`src/rtl/mem_port_arbiter.sv`:
```
// mem_port_arbiter
//   Single-port BRAM access controller shared by the instruction-fetch master
//   (if_*) and the data load/store master (dm_*). One transaction is in flight
//   at a time. The fixed BRAM read latency is counted internally, so the
//   masters only see req/gnt/rvalid (or wdone) handshakes.
//
//   Optional build macro: ARB_RR_EN
//     defined   -> round-robin between the two masters on a tie
//     undefined -> fixed priority, dm wins every tie
//
//   Ports
//     clk, reset_n             clock, asynchronous active-low reset
//     if_req/if_addr           fetch request (held until if_gnt)
//     if_gnt/if_rvalid/if_rdata fetch grant pulse, data-valid pulse, data
//     dm_req/dm_we/dm_addr/dm_wdata  data request (held until dm_gnt)
//     dm_gnt/dm_rvalid/dm_rdata/dm_wdone  data grant, load valid, load data,
//                              store committed
//     mem_en/mem_ren/mem_wen/mem_addr/mem_din/mem_dout  BRAM port
//     busy                     high while a transaction is in flight
module mem_port_arbiter #(
  parameter int ADDR_W = 16,
  parameter int DATA_W = 32,
  parameter int RD_LAT = 3
) (
  input  logic              clk,
  input  logic              reset_n,
  input  logic              if_req,
  input  logic [ADDR_W-1:0] if_addr,
  output logic              if_gnt,
  output logic              if_rvalid,
  output logic [DATA_W-1:0] if_rdata,
  input  logic              dm_req,
  input  logic              dm_we,
  input  logic [ADDR_W-1:0] dm_addr,
  input  logic [DATA_W-1:0] dm_wdata,
  output logic              dm_gnt,
  output logic              dm_rvalid,
  output logic [DATA_W-1:0] dm_rdata,
  output logic              dm_wdone,
  output logic              mem_en,
  output logic              mem_ren,
  output logic              mem_wen,
  output logic [ADDR_W-1:0] mem_addr,
  output logic [DATA_W-1:0] mem_din,
  input  logic [DATA_W-1:0] mem_dout,
  output logic              busy
);

  typedef enum logic [1:0] {IDLE, RD_WAIT, WR_DONE} state_t;

  localparam logic [3:0] CNT_INIT = 4'(RD_LAT - 1);

  state_t            state_q, state_d;
  logic [3:0]        cnt_q, cnt_d;
  logic              owner_q, owner_d;      // 1 = dm owns the port
  logic              if_gnt_q, if_gnt_d, dm_gnt_q, dm_gnt_d;
  logic              if_rvalid_q, if_rvalid_d, dm_rvalid_q, dm_rvalid_d;
  logic              dm_wdone_q, dm_wdone_d;
  logic [DATA_W-1:0] if_rdata_q, if_rdata_d, dm_rdata_q, dm_rdata_d;
  logic              mem_en_q, mem_en_d, mem_ren_q, mem_ren_d;
  logic              mem_wen_q, mem_wen_d;
  logic [ADDR_W-1:0] mem_addr_q, mem_addr_d;
  logic [DATA_W-1:0] mem_din_q, mem_din_d;
  logic              pick_dm;

`ifdef ARB_RR_EN
  logic last_owner_q, last_owner_d;         // 1 = dm, resets to if
  // On a tie the port that was not served last wins.
  assign pick_dm = dm_req && (!if_req || !last_owner_q);
`else
  assign pick_dm = dm_req;
`endif

  always_comb begin
    state_d     = state_q;
    cnt_d       = cnt_q;
    owner_d     = owner_q;
    if_gnt_d    = 1'b0;
    dm_gnt_d    = 1'b0;
    if_rvalid_d = 1'b0;
    dm_rvalid_d = 1'b0;
    dm_wdone_d  = 1'b0;
    if_rdata_d  = if_rdata_q;
    dm_rdata_d  = dm_rdata_q;
    mem_en_d    = mem_en_q;
    mem_ren_d   = mem_ren_q;
    mem_wen_d   = mem_wen_q;
    mem_addr_d  = mem_addr_q;
    mem_din_d   = mem_din_q;
`ifdef ARB_RR_EN
    last_owner_d = last_owner_q;
`endif
    case (state_q)
      IDLE: begin
        if (if_req || dm_req) begin
          mem_en_d = 1'b1;
          owner_d  = pick_dm;
`ifdef ARB_RR_EN
          last_owner_d = pick_dm;
`endif
          if (pick_dm) begin
            dm_gnt_d   = 1'b1;
            mem_addr_d = dm_addr;
          end else begin
            if_gnt_d   = 1'b1;
            mem_addr_d = if_addr;
          end
          if (pick_dm && dm_we) begin
            mem_wen_d = 1'b1;
            mem_ren_d = 1'b0;
            mem_din_d = dm_wdata;
            state_d   = WR_DONE;
          end else begin
            mem_ren_d = 1'b1;
            mem_wen_d = 1'b0;
            cnt_d     = CNT_INIT;
            state_d   = RD_WAIT;
          end
        end
      end
      RD_WAIT: begin
        if (cnt_q != 4'd0) begin
          cnt_d = cnt_q - 4'd1;
        end else begin
          // Address has been stable for RD_LAT cycles: mem_dout is valid.
          if (owner_q) begin
            dm_rdata_d  = mem_dout;
            dm_rvalid_d = 1'b1;
          end else begin
            if_rdata_d  = mem_dout;
            if_rvalid_d = 1'b1;
          end
          mem_en_d  = 1'b0;
          mem_ren_d = 1'b0;
          state_d   = IDLE;
        end
      end
      WR_DONE: begin
        mem_en_d   = 1'b0;
        mem_wen_d  = 1'b0;
        dm_wdone_d = 1'b1;
        state_d    = IDLE;
      end
      default: state_d = IDLE;
    endcase
  end

  always_ff @(posedge clk or negedge reset_n) begin
    if (!reset_n) begin
      state_q     <= IDLE;
      cnt_q       <= '0;
      owner_q     <= 1'b0;
      if_gnt_q    <= 1'b0;
      dm_gnt_q    <= 1'b0;
      if_rvalid_q <= 1'b0;
      dm_rvalid_q <= 1'b0;
      dm_wdone_q  <= 1'b0;
      if_rdata_q  <= '0;
      dm_rdata_q  <= '0;
      mem_en_q    <= 1'b0;
      mem_ren_q   <= 1'b0;
      mem_wen_q   <= 1'b0;
      mem_addr_q  <= '0;
      mem_din_q   <= '0;
    end else begin
      state_q     <= state_d;
      cnt_q       <= cnt_d;
      owner_q     <= owner_d;
      if_gnt_q    <= if_gnt_d;
      dm_gnt_q    <= dm_gnt_d;
      if_rvalid_q <= if_rvalid_d;
      dm_rvalid_q <= dm_rvalid_d;
      dm_wdone_q  <= dm_wdone_d;
      if_rdata_q  <= if_rdata_d;
      dm_rdata_q  <= dm_rdata_d;
      mem_en_q    <= mem_en_d;
      mem_ren_q   <= mem_ren_d;
      mem_wen_q   <= mem_wen_d;
      mem_addr_q  <= mem_addr_d;
      mem_din_q   <= mem_din_d;
    end
  end

`ifdef ARB_RR_EN
  always_ff @(posedge clk or negedge reset_n) begin
    if (!reset_n) last_owner_q <= 1'b0;
    else          last_owner_q <= last_owner_d;
  end
`endif

  assign if_gnt    = if_gnt_q;
  assign dm_gnt    = dm_gnt_q;
  assign if_rvalid = if_rvalid_q;
  assign dm_rvalid = dm_rvalid_q;
  assign dm_wdone  = dm_wdone_q;
  assign if_rdata  = if_rdata_q;
  assign dm_rdata  = dm_rdata_q;
  assign mem_en    = mem_en_q;
  assign mem_ren   = mem_ren_q;
  assign mem_wen   = mem_wen_q;
  assign mem_addr  = mem_addr_q;
  assign mem_din   = mem_din_q;
  assign busy      = (state_q != IDLE);

endmodule

```
`config.mk`:
```
export PLATFORM = asap7
export DESIGN_NAME = mem_port_arbiter
export DESIGN_NICKNAME = d
export VERILOG_FILES = /design/src/rtl/mem_port_arbiter.sv
export SDC_FILE = /design/constraint.sdc
export NUM_CORES = 1
export LEC_CHECK = 0
export BUFFER_PORTS_ARGS = -buffer_cell BUFx2_ASAP7_75t_R
export CAP_MARGIN = 10
export CORE_UTILIZATION = 40
export CORNER = BC
export CTS_CLUSTER_DIAMETER = 8
export CTS_CLUSTER_SIZE = 8
export DETAILED_ROUTE_END_ITERATION = 7
export PLACE_DENSITY_LB_ADDON = 0.15
export SLEW_MARGIN = 10
export SYNTH_ARGS = -nofsm -noshare
export SYNTH_HDL_FRONTEND = slang
export SYNTH_SLANG_ARGS = --single-unit
```
`constraint.sdc`:
```
# times in ps, capacitances in fF
create_clock -name clk -period 487 [get_ports clk]
set_input_delay 48.7 -clock clk [delete_from_list [all_inputs] [get_ports clk]]
set_output_delay 48.7 -clock clk [all_outputs]
set_load 10 [all_outputs]
```
== Yosys cells after proc, flatten, opt, wreduce, memory -nomap -nowiden ==
Cells that the tools add are included.

* Output and inout port bits: 121
* Bits of input ports: 101
* Word-level logic and storage cells: 72
* Register bits: 127

* Bitwise gates (word level): 2
* Add/subtract/negate cells: 1
* Reductions and logical operators: 17
* Eq/ne operators: 6
* Multiplexer cells: 31

{| class="wikitable"
|+ Operators by type and width
! cell !! number
|-
| 1-bit two-way mux || 19
|-
| 16-bit two-way mux || 1
|-
| 3-bit AND reduction || 5
|-
| 4-bit two-way mux || 3
|-
| 2-bit inequality test, second input constant || 4
|-
| 4-bit one-hot mux with 2 select lines || 1
|-
| 2-bit two-way mux || 3
|-
| 2-bit AND reduction || 3
|-
| 2-bit nonzero test || 3
|-
| 1-bit one-hot mux with 2 select lines || 2
|-
| 2-bit one-hot mux with 2 select lines || 1
|-
| 4-bit AND reduction || 1
|-
| 4-bit nonzero test || 1
|-
| 4-bit by 1-bit subtractor with 4-bit output, second input constant || 1
|-
| 1-bit one-hot mux with 3 select lines || 1
|-
| 3-bit nonzero test || 1
|-
| 2-bit by 1-bit == test with 1-bit output, second input constant || 1
|-
| 2-bit == test, second input constant || 1
|-
| 2-bit logical NOT || 1
|-
| 1-bit inverter || 2
|-
| 1-bit logical AND || 1
|-
| 1-bit logical OR || 1
|}

== Longest topological paths before layout ==
Gate-level depths: netlist of the first run.

* Depth after elaboration: 4
* Gate-level depth with buffers: 7
* Mapped depth without buffers: 4

== Least setup slack after synthesis of the first run ==
OpenSTA, ideal clock, no wires.

* Kind: flip-flop to flip-flop
* Start: register cnt_q[0]
* End: register dm_rdata_q[14] (netlist: dm_rdata[14])
* Path buffers: 1
* Path slack: 306.9 ps
* Data arrival time: 165.5 ps
* Data required time: 472.4 ps
* Library setup time: 14.6 ps
* Clock period less this slack: 180.1 ps
* Stages on the path, launching flop included: 6
* Cell sequence: DFFASRHQNx1 -> NAND2x2 -> OR5x2 -> INVx3 -> BUFx3 -> AO21x2

* Word-level cells in the longest chain between the ends: 3

{| class="wikitable"
|+ Ends and longest elaborated chain
! what !! line !! RTL
|-
| start: declaration || 54 || <nowiki>logic [3:0] cnt_q, cnt_d;</nowiki>
|-
| start signal: assignment || 167 || <nowiki>cnt_q <= cnt_d;</nowiki>
|-
| 4-bit nonzero test || 122 || <nowiki>if (cnt_q != 4'd0) begin</nowiki>
|-
| 1-bit inverter (no line) || - ||
|-
| 3-bit AND reduction (no line) || - ||
|-
| end signal: assignment || 175 || <nowiki>dm_rdata_q <= dm_rdata_d;</nowiki>
|-
| end: declaration || 59 || <nowiki>logic [DATA_W-1:0] if_rdata_q, if_rdata_d, dm_rdata_q, dm_rdata_d;</nowiki>
|}

No other way between the ends.
A chain may end at the register's enable or synchronous reset.

== Final worst setup path of the first run ==
* Start: register state_q[1]
* End: register dm_rdata_q[15] (netlist: dm_rdata[15])

* Word-level cells in the longest chain between the ends: 2

{| class="wikitable"
|+ Ends and longest elaborated chain
! what !! line !! RTL
|-
| start: declaration || 53 || <nowiki>state_t state_q, state_d;</nowiki>
|-
| start signal: assignment || 166 || <nowiki>state_q <= state_d;</nowiki>
|-
| 2-bit by 1-bit == test with 1-bit output || 93 || <nowiki>case (state_q)</nowiki>
|-
| 3-bit AND reduction (no line) || - ||
|}

No other way between the ends.

==> flow_summary.toml, run 1 <==
[power_and_ir_drop]
clkPwrFrac = 0.175
fin_total_pwr_mw = 2.60
switching_share = 0.453
switchingPower_mw = 1.18
power.density_nw_per_um2 = 23100
p_comb_frac = 0.549
seqPwrFrac = 0.275
p_leak_nw = 51.3
ir_worst_vdd_mv = 4.96
internal-power_mw = 1.42

[worst_hold_path]
hold_path_class = "input pin to flop"
hold_path.startpoint = "dm_addr[10]"
whs_path_depth = 2
whs_endpoint = "mem_addr[10]$_DFFE_PN0P_"

[cells_and_area]
syn_to_final_growth_pct = 37.1
multi_input_area_um2 = 25.2
antenna_cells = 0
drive_gt1_frac = 0.451
fillers = 1055
final_core_util = 0.562
nets = 1027
seq_area_um2 = 48.1
stdcell_area_um2 = 112
finalNonFillerCells = 1041

[place]
hpwlAfterDp_um = 1350
placed_cells = 972
place_ws_ps = 234
placed_area_um2 = 104
finalWeightedCongestion = 0.570
portBuffers = 221

[clock_tree]
postCtsSetupBuffers = 0
htreeDepth = 4
clkTransAtPathRegs_ps = 12
cts_tree = "built"
cts_resized = 0
clock-sinks = 127
cts-root-buf = "BUFx4"
clockBufferDepth = 2
clock_latency_ps = 61
postCtsHoldBufs = 33
numCtsBuffers = 17

[synthesis]
synthAdderAreaFrac = 0
synthSimpleGateAreaFrac = 0.146
ys_ff_latch = 127
netlist_top_cells_area = "DFFASRHQNx1 59%, INVx1 6.9%, AND2x2 6.8%, AO21x2 6.5%, AO21x1 4.9%"
yosys_warnings = 1
ys_async_sr_fraction = 1.00
syn_area_um2 = 82.0
syn_area_per_cell_um2 = 0.150
ys.flop_type = "DFFASRHQNx1"
netlist.area_leader.share = 0.587
synth_comb_area_leader = "compound AO/OA/AOI/OAI gates"
synthCells = 546
synth_cell_type_count = 26
synthXorXnorAreaFrac = 0
synth_compound_area_frac = 0.161
yosys.area.top_type = "DFFASRHQNx1"
seq_area_frac_synth = 0.587

[worst_setup_path]
rr_endpoint = "dm_rdata[15]$_DFFE_PN0P_"
r2r_slack_ps = 226
crit_arrival_ps = 307
cpPeakStageDelay_ps = 72
crit_top_cell = "INVx3"
cp-end-kind = "flop"
rr_worst_depth = 4
path_cells = "INVx3 > OR5x2 > INVx3 > AO21x2"
critPathKind = "flop to flop"
r2r-start = "state_q[1]$_DFFE_PN0P_"
cp_max_fo = 33
cpMaxStageDelayCell = "OR5x2"
startpoint_type = "flop"
cp_data_required_time_ps = 533

[floorplan]
pin_count = 222
dieHeight_um = 16.3
coreArea_um2 = 200
num_rows = 52
start_util = 0.410
die_w_um = 16.3
die_area_um2 = 266

[timing]
rsz0062_at_grt = "no"
finalHoldViolations = 0
layout_setup_ws_ps = 226
worst_clock_skew_ps = 4.10
fin_crit_ps = 261
post-route-period-util = 0.536
setup_viol = 0
setup-tns-final_ps = 0
worstMarginPinSlew_ps = 232
max_slew_margin = 0.275
final_max_slew_viol_count = 0
fmax_mhz = 3830
fin_worst_hold_slack_ps = 2.99

[grt]
grt_pass1_wl_um = 2920
grt-ovfl-total = 0
grt_pass1_vias = 5953
grt_max_degree = 79
grt_usage = 0.0861

[route]
wl_per_cell_um = 1.80
drtIter0Drc = 132
first_pass_iters = 4
vias = 6139
drc = 0
routed_wl_um = 1870
vias_per_cell = 5.90
antenna_left = 0

[run]
maxCapViolations = 0

[run_status]
outcome = "completed"
[worst max path at each step]
stage | slack [ps] | startpoint | end | cells past startpoint
after floorplan | 307 | cnt_q[0]$_DFFE_PN0P_ | dm_rdata[14]$_DFFE_PN0P_ | 5
after global placement | 238 | state_q[1]$_DFFE_PN0P_ | dm_rdata[15]$_DFFE_PN0P_ | 4
after detailed placement | 234 | state_q[1]$_DFFE_PN0P_ | if_rdata[21]$_DFFE_PN0P_ | 4
after CTS | 230 | state_q[1]$_DFFE_PN0P_ | if_rdata[21]$_DFFE_PN0P_ | 4
after global routing | 219 | state_q[1]$_DFFE_PN0P_ | if_rdata[21]$_DFFE_PN0P_ | 4
final | 226 | state_q[1]$_DFFE_PN0P_ | dm_rdata[15]$_DFFE_PN0P_ | 4
[flip-flops by register name, summed over array words and instances, names as in the netlist]
signal,cells
mem_en,1
mem_din,32
mem_ren,1
owner_q,1
if_rdata,32
mem_addr,16
cnt_q,4
if_rvalid,1
if_gnt,1
dm_rdata,32
state_q,2
dm_gnt,1
mem_wen,1
dm_rvalid,1
dm_wdone,1
[routing by layer]
metal	routed length (um)	vias to the layer above	global-route usage
M5	114	0	0.0369
M7	0	-	0
M3	909	417	0.170
M4	209	133	0.0390
M1	-	2320	-
M2	641	3269	0.179
M6	0	0	0
[Yosys cell counts (4+ instances only)]
cell type and count:
OR3x1 4, AND3x1 18, AO21x2 52, BUFx2 7, BUFx6f 11, NAND2x1 4, OAI21x1 4, AO221x1 17
DFFASRHQNx1 127, INVx1 129, AO21x1 46, AND2x2 64, BUFx3 7, NOR2x1 33
[worst max-delay path: cells and delay by family, from the launching register on]
| kind | cells | cell delay (ps) |
|---|---|---|
| buf+inv | 2 | 59 |
| simple gates | 1 | 72 |
| compound gates | 1 | 28 |
| flops | 1 | 65 |
[area by class of cell]
class,count,share of cell area
clock buffers,28,0.0477
clock inverters,2,0.00143
inverters,132,0.0521
multi-input cells,260,0.224
flip-flops and latches,127,0.428
well taps,104,0.0270
tie cells,127,0.0494
repair buffers,261,0.170
[kinds of logic after synthesis]
| kind of cell | count (synthesis) |
|---|---|
| other | 1 |
| buffers and inverters | 158 |
| and+or+nand+nor | 133 |
| AOI/OAI and AO/OA | 127 |
| DFF | 127 |
[power by group through the flow]
| stage | logic [mW] | clock network, mW | registers, mW |
|---|---|---|---|
| detailed placement | 1.42 | 0 | 0.722 |
| global placement | 1.41 | 0 | 0.721 |
| finish | 1.43 | 0.455 | 0.715 |
| CTS | 1.43 | 0.462 | 0.716 |
| global route | 1.47 | 0.476 | 0.724 |
| floorplan | 1.18 | 0 | 0.708 |
[layout by cell type (no fill, tap or decap), types with 2 or more instances in the layout]
cell and count:
BUFx2 260, INVx1 129, DFFASRHQNx1 127, TIEHIx1 127, AND2x2 64, AO21x2 52
AO21x1 46, NOR2x1 32, AND3x1 18, AO221x1 17, BUFx10 16, BUFx8 7
INVx3 4, NAND2x1 4, OAI21x1 4, OR3x1 4, NAND2x2 3, OA21x2 3
BUFx12 3, OR5x2 2, OA211x2 2, OR2x2 2, AO22x1 2, OR4x1 2
No activity file was read; power rests on OpenSTA's default activity.
==> run 2, diff against run 1 <==
Clock period 487 ps to 252 ps, I/O delays scaled along.
==> flow_summary.toml, run 2 (synthesis results as in run 1) <==
[cells_and_area]
final_cell_mix = "452 x BUFx2, 129 x INVx1, 127 x DFFASRHQNx1, 127 x TIEHIx1, 64 x AND2x2"
syn_to_final_growth_pct = 54.8
seq_area_um2 = 48.1
drive_gt1_frac = 0.548
fillers = 1039
nets = 1224
multi_input_area_um2 = 25.2
final_common_cell = "BUFx2"
antenna_cells = 0

[clock_tree]
cts_tree = "built"
clock-sinks = 127
clock_latency_ps = 61
clockBufferDepth = 2
htreeDepth = 4
cts-root-buf = "BUFx4"
postCtsSetupBuffers = 0
numCtsBuffers = 17
clkTransAtPathRegs_ps = 12

[power_and_ir_drop]
switchingPower_mw = 2.36
ir_worst_vdd_mv = 9.07
seqPwrFrac = 0.264
internal-power_mw = 2.87
clkPwrFrac = 0.167
switching_share = 0.451
power.density_nw_per_um2 = 41200
p_comb_frac = 0.569
p_leak_nw = 60.3

[worst_setup_path]
path_depth = 6
rr_worst_depth = 6
path_buf_inv = 2
cp_data_required_time_ps = 298
cp_top_family = "simple AND/OR/NAND/NOR gates"
path_cells = "NAND2x2 > NOR2x2 > BUFx6f > NOR2x1 > AO21x1 > BUFx2"
cpMaxStageDelayCell = "DFFASRHQNx1"
startpoint_type = "flop"
r2r_slack_ps = 34
cp-end-kind = "flop"
critPathKind = "flop to flop"
crit_arrival_ps = 264
cpPeakStageDelay_ps = 64
cp_max_fo = 23
worstSetupStartpoint = "state_q[1]$_DFFE_PN0P_"
r2r-start = "state_q[1]$_DFFE_PN0P_"
rr_endpoint = "mem_din[13]$_DFFE_PN0P_"
crit_end = "mem_din[13]$_DFFE_PN0P_"

[floorplan]
num_rows = 52
coreArea_um2 = 200
pin_count = 222
dieHeight_um = 16.3
die_area_um2 = 266
start_util = 0.410
die_w_um = 16.3

[timing]
fin_crit_ps = 218
setup_viol = 0
final_max_slew_viol_count = 0
worst_clock_skew_ps = 3.70
fin_worst_hold_slack_ps = 0.379
worstMarginPinSlew_ps = 133
finalHoldViolations = 0
rsz0062_at_grt = "no"
fmax_mhz = 4580
post-route-period-util = 0.867
max_slew_margin = 0.585
setup-tns-final_ps = 0

[place]
finalWeightedCongestion = 0.558
hpwlAfterDp_um = 1370
portBuffers = 221

[run_status]
outcome = "completed"

[grt]
grt_usage = 0.0938
grt_max_degree = 57
grt_pass1_vias = 6962
grt-ovfl-total = 0
grt_pass1_wl_um = 3230

[route]
m4_length_um = 231
first_pass_iters = 4
wl_per_cell_um = 1.66
wl_m3_um = 1040
wl_m2_um = 685
antenna_left = 0
routed_wl_um = 2060
drc = 0
vias = 6985
vias_per_cell = 5.63
drtIter0Drc = 204

[worst_hold_path]
hold_path_class = "input pin to flop"

[run]
maxCapViolations = 0
-- run 2: cell count changes in the layout (fill, tap and decap cells not counted), sizes merged --
cell  delta
INV      +4
BUF    +195
-- run 2: worst min-delay path by stage --
| stage | cells past startpoint | slack, ps | from | end |
|---|---|---|---|---|
| global route | 4 | -0.8 | dm_req | mem_ren$_DFFE_PN0P_ |
| floorplan | 0 | 8 | reset_n | cnt_q[0]$_DFFE_PN0P_ |
| detailed placement | 1 | 35 | reset_n | if_rdata[26]$_DFFE_PN0P_ |
| CTS | 2 | -19 | mem_dout[15] | dm_rdata[15]$_DFFE_PN0P_ |
| finish | 4 | 0.4 | dm_req | mem_ren$_DFFE_PN0P_ |
| global placement | 1 | 35 | reset_n | if_rdata[26]$_DFFE_PN0P_ |
-- run 2: what timing repair did --
| item | CTS | global route |
|---|---|---|
| gates resized for setup | 0 | 0 |
| hold buffers | 204 | 26 |
| hold endpoints to repair | 145 | 23 |
-- run 2: layout make-up --
cell class / count / share of cell area
clock buffer: 26 / 0.0391
clock inverter: 6 / 0.00402
inverter: 132 / 0.0461
multi-input combinational: 260 / 0.198
sequential: 127 / 0.379
tap: 104 / 0.0239
tie: 127 / 0.0437
timing repair buffer: 458 / 0.266
-- run 2: metrics by stage --
step / total power [mW] / instance area, um^2 / setup slack, ps / instances / util
floorplan: 3.65 / 87.5 / 71.9 / 672 / -
global placement: 4.13 / 105 / 50.6 / 978 / 0.523
detailed placement: 4.15 / 105 / 49.3 / 978 / 0.523
CTS: 5.24 / 125 / 38.1 / 1214 / 0.625
global route: 5.37 / 127 / 26.0 / 1240 / 0.635
finish: 5.24 / 127 / 33.5 / 1240 / 0.635
-- run 2: metal layers --
layer  part of all wire  vias to the layer above  track usage
M1                    -                     2716            -
M2                 0.33                     3683        0.187
M3                 0.50                      451        0.198
M4                 0.11                      135       0.0384
M5                0.051                        0       0.0357
M6                    0                        0            0
M7                    0                        -            0
-- run 2: worst min-delay path, delay by kind of cell --
| family | cells | cell delay [ps] |
|---|---|---|
| buf+inv | 1 | 14 |
| simple gates | 3 | 33 |
-- run 2: power by group through the flow --
stage	Combinational, mW	Clock (mW)	Sequential, mW
global route	3.07	0.906	1.40
finish	2.98	0.875	1.38
CTS	2.97	0.882	1.38
detailed placement	2.76	0	1.40
floorplan	2.28	0	1.37
global placement	2.74	0	1.39
